### src/rtl/cv_serial_sequencer.sv
// Serial front-end for the Excess-3 -> BCD converter: shifts NDIG digits LSB first and assembles Z.
// Optional feature macro: CV_SEQ_RANGE_CHECK_EN (reject words with any digit outside 3..12).
module cv_serial_sequencer #(
    parameter int NDIG        = 1,
    parameter int CLR_BETWEEN = 1
) (
    input  logic                Clk,
    input  logic                Rst,
    input  logic                in_valid,
    output logic                in_ready,
    input  logic [4*NDIG-1:0]   in_data,
    output logic                conv_x,
    output logic                conv_rst_n,
    input  logic                conv_z,
    output logic                out_valid,
    input  logic                out_ready,
    output logic [4*NDIG-1:0]   out_data,
    output logic                out_err
);

    localparam int            DW       = (NDIG > 1) ? $clog2(NDIG) : 1;
    localparam logic [DW-1:0] LAST_DIG = DW'(NDIG - 1);

    typedef enum logic [1:0] {IDLE, SHIFT, CLR, DONE} state_t;

    state_t            state, state_nxt;
    logic [4*NDIG-1:0] sreg;
    logic [1:0]        bit_cnt;
    logic [DW-1:0]     dig_cnt;
    logic [DW+1:0]     wr_idx;
    logic              accept, last_bit, last_dig, range_bad;

    assign accept   = in_valid && in_ready;
    assign last_bit = (bit_cnt == 2'd3);
    assign last_dig = (dig_cnt == LAST_DIG);
    assign wr_idx   = {dig_cnt, bit_cnt};

`ifdef CV_SEQ_RANGE_CHECK_EN
    always_comb begin
        range_bad = 1'b0;
        for (int k = 0; k < NDIG; k++) begin
            if (in_data[4*k +: 4] < 4'd3 || in_data[4*k +: 4] > 4'd12) begin
                range_bad = 1'b1;
            end
        end
    end

    // Error flag follows the accepted word and stays put until the next accept.
    always_ff @(posedge Clk or negedge Rst) begin
        if (!Rst) begin
            out_err <= 1'b0;
        end else if (accept) begin
            out_err <= range_bad;
        end
    end
`else
    assign range_bad = 1'b0;
    assign out_err   = 1'b0;
`endif

    always_ff @(posedge Clk or negedge Rst) begin
        if (!Rst) begin
            state <= IDLE;
        end else begin
            state <= state_nxt;
        end
    end

    always_comb begin
        state_nxt = state;
        case (state)
            IDLE: begin
                if (in_valid) begin
                    state_nxt = range_bad ? DONE : SHIFT;
                end
            end
            SHIFT: begin
                if (last_bit) begin
                    if (last_dig) begin
                        state_nxt = DONE;
                    end else if (CLR_BETWEEN != 0) begin
                        state_nxt = CLR;
                    end else begin
                        state_nxt = SHIFT;
                    end
                end
            end
            CLR: begin
                state_nxt = SHIFT;
            end
            DONE: begin
                if (out_ready) begin
                    state_nxt = IDLE;
                end
            end
            default: begin
                state_nxt = IDLE;
            end
        endcase
    end

    always_comb begin
        in_ready  = (state == IDLE);
        out_valid = (state == DONE);
    end

    // conv_x always presents the bit the converter consumes in the following cycle,
    // so the shift register holds only the bits not yet driven.
    always_ff @(posedge Clk or negedge Rst) begin
        if (!Rst) begin
            conv_x     <= 1'b0;
            conv_rst_n <= 1'b0;
            sreg       <= '0;
            out_data   <= '0;
            bit_cnt    <= 2'd0;
            dig_cnt    <= '0;
        end else begin
            case (state)
                IDLE: begin
                    if (in_valid) begin
                        sreg    <= in_data >> 1;
                        bit_cnt <= 2'd0;
                        dig_cnt <= '0;
                        if (range_bad) begin
                            out_data   <= '1;
                            conv_x     <= 1'b0;
                            conv_rst_n <= 1'b0;
                        end else begin
                            out_data   <= '0;
                            conv_x     <= in_data[0];
                            conv_rst_n <= 1'b1;
                        end
                    end
                end
                SHIFT: begin
                    for (int k = 0; k < 4*NDIG; k++) begin
                        if (k == int'(wr_idx)) begin
                            out_data[k] <= conv_z;
                        end
                    end
                    bit_cnt <= bit_cnt + 2'd1;
                    if (last_bit && last_dig) begin
                        conv_x     <= 1'b0;
                        conv_rst_n <= 1'b0;
                    end else if (last_bit && CLR_BETWEEN != 0) begin
                        conv_x     <= 1'b0;
                        conv_rst_n <= 1'b0;
                        dig_cnt    <= dig_cnt + DW'(1);
                    end else begin
                        conv_x <= sreg[0];
                        sreg   <= sreg >> 1;
                        if (last_bit) begin
                            dig_cnt <= dig_cnt + DW'(1);
                        end
                    end
                end
                CLR: begin
                    conv_rst_n <= 1'b1;
                    conv_x     <= sreg[0];
                    sreg       <= sreg >> 1;
                end
                DONE: begin
                    conv_rst_n <= 1'b0;
                end
                default: begin
                    conv_rst_n <= 1'b0;
                end
            endcase
        end
    end

endmodule

### config.mk
export PLATFORM = ihp-sg13g2
export DESIGN_NAME = cv_serial_sequencer
export DESIGN_NICKNAME = d
export VERILOG_FILES = /design/src/rtl/cv_serial_sequencer.sv
export SDC_FILE = /design/constraint.sdc
export NUM_CORES = 1
export LEC_CHECK = 0
export BUFFER_PORTS_ARGS = -buffer_cell sg13g2_buf_4
export CAP_MARGIN = 10
export CORE_AREA = 18 18 81 84
export CTS_CLUSTER_DIAMETER = 100
export CTS_CLUSTER_SIZE = 4
export DETAILED_ROUTE_END_ITERATION = 8
export DIE_AREA = 0 0 99 102
export GPL_TIMING_DRIVEN = 0
export HOLD_SLACK_MARGIN = 0.12
export SLEW_MARGIN = 20
export SYNTH_ARGS = -nofsm -noshare
export SYNTH_HDL_FRONTEND = slang
export SYNTH_SLANG_ARGS = --single-unit
### constraint.sdc
create_clock -name Clk -period 0.8 [get_ports Clk]
set_input_delay 0.08 -clock Clk [delete_from_list [all_inputs] [get_ports Clk]]
set_output_delay 0.08 -clock Clk [all_outputs]
set_load 0.05 [all_outputs]
==> results of run 1 <==
power by group:
group	switching (uW)	internal, uW
sequential	131	1340
clock	132	89.3
combinational	877	1070
total	1140	2510
routing by layer:
layer   global-route usage  share of wire
Metal5                   0              0
Metal2             0.09591           0.55
Metal4                   0          0.010
Metal3             0.06503           0.44
cell usage in the layout (no fill, tap or decap):
master / instances
buf_4: 14
buf_1: 14
mux2_1: 10
dfrbpq_1: 10
buf_8: 8
inv_1: 8
o21ai_1: 6
a21oi_1: 6
buf_2: 5
nor2_2: 4
a22oi_1: 4
dfrbpq_2: 4
nor2b_1: 3
dlygate4sd3_1: 3
and4_1: 2
nor4_2: 2
and2_1: 2
nand2b_1: 2
nand4_1: 2
buf_16: 2
inv_4: 1
inv_2: 1
nand2b_2: 1
xnor2_1: 1
a21o_1: 1
a21oi_2: 1
a221oi_1: 1
nor2_1: 1
nand2_1: 1
or3_1: 1
or2_1: 1
tielo: 1
registers in the layout, indices dropped and copies added, names as in the netlist:
name        cells
bit_cnt         2
conv_rst_n      1
conv_x          1
dig_cnt         1
out_data        4
sreg            3
state           2
logic make-up (layout without fill, tap and decap cells):
logic type	after synthesis	count (layout)
AO/OA/AOI/OAI	19	19
other	1	1
buffers and inverters	16	56
flip-flops	14	14
multiplexers	10	10
AND/OR/NAND/NOR	22	22
XOR/XNOR	1	1
timing repair:
item | 4_1_cts | 5_1_grt
setup endpoints to repair | 15 | 14
resized for setup | 23 | 11
pin swaps | 6 | 7
setup buffers | 10 | 4
endpoints found under the hold margin | 6 | 0
hold buffers | 3 | 0
layout make-up:
cell class / instances / area [sq um] / area share
Buffer: 4 / 68.95 / 0.03310
Timing Repair Buffer: 38 / 575.2 / 0.2761
Sequential cell: 14 / 693.1 / 0.3328
Inverter: 10 / 61.69 / 0.02962
Multi-Input combinational cell: 52 / 642.3 / 0.3084
Clock buffer: 4 / 34.47 / 0.01655
Tie cell: 1 / 7.258 / 0.003484
synth_stat cells (2+ instances only):
| cell type | number | share of area |
|---|---|---|
| nor2b_1 | 3 | 0.019 |
| and2_1 | 2 | 0.012 |
| dfrbpq_1 | 14 | 0.47 |
| inv_1 | 9 | 0.033 |
| buf_8 | 4 | 0.064 |
| nor4_1 | 2 | 0.015 |
| and4_1 | 2 | 0.020 |
| mux2_1 | 10 | 0.12 |
| nor2_1 | 4 | 0.020 |
| nand4_1 | 2 | 0.015 |
| nand2b_1 | 3 | 0.019 |
| o21ai_1 | 6 | 0.037 |
| a21oi_1 | 7 | 0.043 |
| a22oi_1 | 4 | 0.030 |
through the flow:
stage               hold slack (ns)    util  std cells
global route                 0.1665  0.5195        123
CTS                          0.1647  0.5059        120
global placement             0.2415  0.4217         98
floorplan                    0.1591       -         83
finish                       0.1724  0.5195        123
detailed placement           0.2486  0.4344        105
worst min-delay path by stage:
stage	start	depth (start not counted)	end
6_report	in_valid	3	out_data[2]
5_1_grt	in_valid	3	out_data[2]
4_1_cts	in_valid	3	out_data[2]
3_5_place_dp	out_ready	2	state[0]
3_3_place_gp	out_ready	2	state[0]
2_1_floorplan	out_ready	1	state[0]
critical path: stages, from the launching register on:
cell      delay [ns]
dfrbpq_2        0.22
buf_16          0.08
a21o_1          0.11
a22oi_1         0.16
mux2_1          0.20
==> flow_metrics.tcl, run 1 <==
set metrics [dict create \
    crit_fanout 8 \
    rsz0062_at_grt "true" \
    die_area_sq_um 10100 \
    reg2reg_setup_slack_ns -0.08 \
    n_fill_cell 224 \
    clkTransAtPathRegs_ns 0.07 \
    layout.nets 133 \
    initial_core_util 0.3652 \
    routed_wl_mm 2.808 \
    synth_compound_area_frac 0.1288 \
    syn-cell-area_sq_um 1464 \
    grt_max_degree 9 \
    drc 0 \
    insertion_delay_ns 0.17 \
    crit_arrival_ns 0.94 \
    ys_ff_latch 14 \
    first_pass_iters 3 \
    start_kind "flop" \
    grt_pass1_vias 754 \
    grt_pass1_wl_mm 4.456 \
    synth_comb_area_leader "simple AND/OR/NAND/NOR gates" \
    synth.area.mux_share 0.1239 \
    wl_per_cell_um 22.83 \
    crit_required_ns 0.86 \
    cp-endpoint "sreg[0]" \
    rows 17 \
    htree_levels 1 \
    placed_area_sq_um 1742 \
    gp_congestion 0.4527 \
    p_per_area_nw_per_um2 1751 \
    syn-num-nets 92 \
    drv_cap 0 \
    finalSetupTns_ns -0.5397 \
    yosysWarnings 1 \
    irDropWorstVdd_mv 8.146 \
    syn_to_final_growth_pct 42.26 \
    synth_ff_type "dfrbpq_1" \
    setup_ws_ns -0.07795 \
    cts_tree "built" \
    slew_headroom 0.9040 \
    critPathKind "flop to flop" \
    chipHeight_um 102 \
    finalCritPeriodShare 1.097 \
    fmax_ghz 1.139 \
    drv_slew 0 \
    yosys.area_share.simple 0.1462 \
    r2r_start "state[1]" \
    grt.total_usage 0.03953 \
    hold_class "input pin to flop" \
    cts_buffer_depth 2 \
    tightest_slew_ns 0.2408 \
    io_pins 18 \
    antenna_found_initial 0 \
    drt_iter0_drc 58 \
    diodes 0 \
    ys_seq_area_frac 0.4684 \
    drive_gt1_frac 0.3496 \
    antenna_left 0 \
    coreArea_sq_um 4010 \
    totalPowerFinal_uw 3648 \
    portBuffers 15 \
    drt-vias-per-instance 5.772 \
    metal4_length_um 28 \
    root_buffer "buf_2" \
    pre_cts_ws_ns -0.3475 \
    syn-instance-count 83 \
    hpwl_mm 1.960 \
    wl_metal3_mm 1.244 \
    via_count 710 \
    reg2reg_depth 4 \
    synthXorXnorAreaFrac 0.009914 \
    setup_violations 11 \
    violations "setup timing" \
    finClkSkew_ns 0.004797 \
    period_minus_slack_ns 0.8780 \
    rr_endpoint "sreg[0]" \
    crit_start "state[1]" \
    syn_avg_cell_area_sq_um 17.64 \
    drv_fanout 0 \
    hold_viol 0 \
    taps 0 \
    clkSinkCount 14 \
    ys_types 25 \
    grt_overflow 0 \
    final_cell_area_sq_um 2083 \
    setup.worst_path.end_class "flop" \
    p_leak_uw 0.1391 \
    fp.dieW_um 99 \
    cts_buffers 3 \
    wl_metal2_mm 1.535 \
    status "finished, violations left" \
]
Power figures use the tool's default switching activity.
==> run 2: changes to the inputs <==
- CTS_BUF_LIST: unset -> sg13g2_buf_4 sg13g2_buf_8 sg13g2_buf_16
==> flow_metrics.tcl, run 2 (synthesis gave the netlist of run 1 again) <==
set metrics [dict create \
    status "finished, violations left" \
    cp-endpoint "sreg[1]" \
    r2r_start "state[0]" \
    setup_ws_ns -0.08098 \
    register_area_sq_um 693.1 \
    rr_endpoint "sreg[1]" \
    power_frac_comb 0.530 \
    crit_fanout 5 \
    routed_wl_mm 2.827 \
    portBuffers 15 \
    drv_slew 0 \
    setup_violations 11 \
    p_leak_uw 0.1393 \
    multi_input_area_sq_um 636.9 \
    wl_per_cell_um 22.80 \
    top_usage_layer "Metal2" \
    grt_overflow 0 \
    coreArea_sq_um 4010 \
    final_common_cell "buf_4" \
    largestRegisters "out_data x4, sreg x3" \
    drive_gt1_frac 0.3548 \
    reg2reg_depth 4 \
    finalCritPeriodShare 1.101 \
    htree_levels 1 \
    fin_cells 124 \
    placed_cells 105 \
    drt_iter0_drc 79 \
    critPathKind "flop to flop" \
    root_buffer "buf_4" \
    rows 17 \
    cts_tree "built" \
    start_kind "flop" \
    clkPwrFrac 0.076 \
    insertion_delay_ns 0.17 \
    via_count 715 \
    clkSinkCount 14 \
    clkTransAtPathRegs_ns 0.05 \
    first_pass_iters 4 \
    cts_buffer_depth 2 \
    syn_to_final_growth_pct 44.73 \
    grt_max_degree 9 \
    hpwl_mm 1.960 \
    internal_power_uw 2593 \
    n_fill_cell 216 \
    top_register "out_data" \
    reg2reg_setup_slack_ns -0.08 \
    antenna_found_initial 0 \
    crit_required_ns 0.86 \
    irDropWorstVdd_mv 8.602 \
    setup.worst_path.end_class "flop" \
    p_per_area_nw_per_um2 1770 \
    fmax_ghz 1.135 \
    metal3_usage 0.06540 \
    chipHeight_um 102 \
    grt_pass1_vias 748 \
    cts_buffers 3 \
    grt_use_metal2 0.1020 \
    rsz0062_at_grt "true" \
    drt-vias-per-instance 5.766 \
    tightest_slew_ns 0.2388 \
    layout_common_cells "18 x buf_4, 12 x buf_1, 10 x mux2_1, 10 x dfrbpq_1, 9 x inv_1" \
    hold_viol 0 \
    io_pins 18 \
    slew_headroom 0.9048 \
    power_switching_share 0.3084 \
    period_minus_slack_ns 0.8810 \
    layout.nets 134 \
    min_from "in_valid" \
    placed_area_sq_um 1742 \
    violations "setup timing" \
    finClkSkew_ns 0.0005674 \
    crit_arrival_ns 0.94 \
    grtUsagemetal4 0 \
    drv_fanout 0 \
    largest_reg_flops 4 \
    initial_core_util 0.3652 \
    hold_ws_ns 0.1637 \
    taps 0 \
    crit_start "state[0]" \
    hold_class "input pin to flop" \
    die_area_sq_um 10100 \
    drv_cap 0 \
    finalSetupTns_ns -0.4829 \
    grt_pass1_wl_mm 4.550 \
    drc 0 \
    grt.total_usage 0.04099 \
    diodes 0 \
    sequentialPowerShare 0.394 \
    final_cell_area_sq_um 2119 \
    antenna_left 0 \
    gp_congestion 0.4527 \
    fp.dieW_um 99 \
    p_switching_uw 1157 \
]
[run 2: layout make-up]
type / instances / area share
sequential: 14 / 0.3271
multi-input combinational: 52 / 0.3005
timing repair buffer: 39 / 0.2825
buffer: 4 / 0.03253
inverter: 10 / 0.03082
clock buffer: 3 / 0.02055
tie: 1 / 0.003425
clock inverter: 1 / 0.002568
[run 2: worst min path at each step]
stage / endpoint / slack [ns] / cells past startpoint
finish: out_data[2] / 0.16 / 3
floorplan: state[0] / 0.16 / 1
detailed placement: state[0] / 0.25 / 2
global placement: state[0] / 0.24 / 2
CTS: out_data[2] / 0.17 / 3
global route: out_data[2] / 0.18 / 3
[run 2: repair_timing]
action	CTS	global route
endpoints found under the hold margin	6	0
endpoints found under the setup margin	15	14
resized for setup	21	11
hold buffers	3	0
setup buffers	9	5
pin swaps	5	6
[run 2: worst max-delay path: stages (launching register included)]
cell	delay, ns
dfrbpq_2	0.21
buf_4	0.12
xnor2_1	0.13
mux2_1	0.19
mux2_1	0.12
[run 2: power groups by stage]
stage	Clock [uW]	Combinational (uW)	Sequential, uW
6_report	286	1990	1480
5_1_grt	316	2130	1500
4_1_cts	292	1850	1470
3_5_place_dp	0	1550	1480
3_3_place_gp	0	1510	1470
2_1_floorplan	0	940	1670
[run 2: per-stage QoR]
stage                     utilization  total power (uW)  setup slack, ns
after floorplan                     -              2611         -0.02108
after CTS                      0.5072              3617         -0.09343
after global placement         0.4217              2984         -0.09315
after detailed placement       0.4344              3025          -0.3475
after global routing           0.5285              3950          -0.1175
final                          0.5285              3750         -0.08098
[run 2: routing by layer]
layer | wire length, um | up-vias
Metal1 | - | 380
Metal2 | 1540 | 323
Metal3 | 1235 | 12
Metal4 | 50 | 0
Metal5 | 0 | -
==> run 3: changes to the inputs <==
- CORE_AREA: 18 18 81 84 -> 35 35 98 101
- DIE_AREA: 0 0 99 102 -> 0 0 133 136
==> flow_metrics.tcl, run 3 (synthesis gave the netlist of run 1 again) <==
set metrics [dict create \
    slowest_stage "dfrbpq_2" \
    power_switching_share 0.3092 \
    placed_cells 105 \
    coreArea_sq_um 3803 \
    drv_cap 0 \
    maxUsedRoutingLayer "Metal4" \
    hold_class "input pin to flop" \
    final_common_cell "buf_4" \
    grt_pass1_wl_mm 5.148 \
    layout_common_cells "17 x buf_4, 15 x buf_1, 10 x mux2_1, 10 x dfrbpq_1, 9 x inv_1" \
    status "finished, violations left" \
    grt_overflow 0 \
    syn_to_final_growth_pct 54.89 \
    power_frac_comb 0.556 \
    drv_slew 0 \
    hold_viol 0 \
    portBuffers 15 \
    rsz0062_at_grt "true" \
    initial_core_util 0.3850 \
    p_switching_uw 1241 \
    grt_max_degree 9 \
    fin_cells 129 \
    hold_depth 3 \
    drc 0 \
    tightest_slew_ns 0.2254 \
    sequentialPowerShare 0.372 \
    min_from "in_data[1]" \
    fmax_ghz 1.127 \
    critPathKind "flop to flop" \
    grt.total_usage 0.02623 \
    crit_arrival_ns 0.95 \
    drv_fanout 0 \
    drt_iter0_drc 37 \
    reg2reg_depth 4 \
    crit_fanout 5 \
    diodes 0 \
    fp.dieW_um 133 \
    violations "setup timing" \
    cts_buffers 3 \
    slew_headroom 0.9101 \
    largestRegisters "out_data x4, sreg x3" \
    clkPwrFrac 0.072 \
    p_per_area_nw_per_um2 1770 \
    r2r_start "bit_cnt[0]" \
    drt-vias-per-instance 6.163 \
    hold_path_end "sreg[0]" \
    htree_levels 1 \
    rr_endpoint "sreg[1]" \
    wl_metal2_mm 1.975 \
    path_cells "buf_16 -> a21o_1 -> a22oi_1 -> mux2_1" \
    slowest_delay_ns 0.21 \
    wl_per_cell_um 28.54 \
    first_pass_iters 4 \
    cts_buffer_depth 2 \
    root_buffer "buf_4" \
    chipHeight_um 136 \
    cts_tree "built" \
    metal4_length_um 239 \
    die_area_sq_um 18090 \
    gp_congestion 0.4739 \
    wl_metal3_mm 1.467 \
    rows 16 \
    layout.nets 139 \
    taps 0 \
    finalCritPeriodShare 1.109 \
    drive_gt1_frac 0.3643 \
    clkSinkCount 14 \
    crit_required_ns 0.86 \
    start_kind "flop" \
    via_count 795 \
    antenna_found_initial 0 \
    p_leak_uw 0.1223 \
    irDropWorstVdd_mv 8.294 \
    setup_violations 11 \
    hpwl_mm 2.274 \
    hold_ws_ns 0.1973 \
    period_minus_slack_ns 0.8874 \
    insertion_delay_ns 0.18 \
    clkTransAtPathRegs_ns 0.05 \
    finClkSkew_ns 0.007077 \
    reg2reg_setup_slack_ns -0.09 \
    antenna_left 0 \
    setup.worst_path.end_class "flop" \
    top_register "out_data" \
    largest_reg_flops 4 \
    internal_power_uw 2774 \
    routed_wl_mm 3.682 \
    io_pins 18 \
    setup_ws_ns -0.08743 \
    grt_pass1_vias 756 \
]
## run 3: changes by cell type in the layout (fill, tap and decap cells not counted), moves of 2 or more
cell / change
buf_16: +2
buf_8: +2
buf_1: +3
buf_2: -2
## run 3: power groups by stage
stage	Sequential (uW)	Combinational (uW)	Clock, uW
2_1_floorplan	1670	940	0
3_3_place_gp	1470	1530	0
3_5_place_dp	1480	1560	0
4_1_cts	1480	2020	297
5_1_grt	1520	2370	319
6_report	1490	2230	290
## run 3: worst max-delay path by stage
stage | start | to | slack (ns) | depth (start not counted)
floorplan | state[1] | out_data[0] | -0.02 | 4
global placement | state[0] | out_data[0] | -0.08 | 4
detailed placement | state[1] | out_data[2] | -0.35 | 7
CTS | bit_cnt[0] | sreg[1] | -0.11 | 4
global route | bit_cnt[0] | sreg[1] | -0.13 | 4
finish | bit_cnt[0] | sreg[1] | -0.09 | 4
## run 3: timing repair
item / in CTS / in global routing
pin swaps: 4 / 10
setup buffers: 14 / 7
endpoints found under the setup margin: 15 / 14
hold endpoints to repair: 6 / 0
hold buffers: 4 / 0
resized for setup: 29 / 11
## run 3: worst max-delay path: cells and delay by family (launching register included)
| kind | cells | cell delay, ns |
|---|---|---|
| buffers and inverters | 1 | 0.08 |
| AO/OA/AOI/OAI | 2 | 0.27 |
| flip-flops | 1 | 0.21 |
| multiplexers | 1 | 0.20 |
## run 3: stage by stage
step | util | worst slack [ns] | area [sq um] | TNS (ns) | power (uW)
2_1_floorplan | - | -0.02108 | 1473 | -0.06451 | 2611
3_3_place_gp | 0.4447 | -0.08182 | 1691 | -0.2921 | 2998
3_5_place_dp | 0.4580 | -0.3479 | 1742 | -2.809 | 3043
4_1_cts | 0.5644 | -0.1066 | 2146 | -0.6416 | 3800
5_1_grt | 0.5964 | -0.1329 | 2268 | -1.081 | 4204
6_report | 0.5964 | -0.08743 | 2268 | -0.5713 | 4015
## run 3: layer usage
metal / up-vias / track usage
Metal3: 35 / 0.03772
Metal4: 0 / 0
Metal5: - / 0
Metal1: 389 / -
Metal2: 371 / 0.07125
## run 3: final cells by class
type                            count  area [sq um]
Clock inverter                      1         5.443
Multi-Input combinational cell     52         645.9
Fill cell                         180          1535
Clock buffer                        3         43.55
Inverter                           10         61.69
Sequential cell                    14         693.1
Tie cell                            1         7.258
Buffer                              4         68.95
Timing Repair Buffer               44         742.1
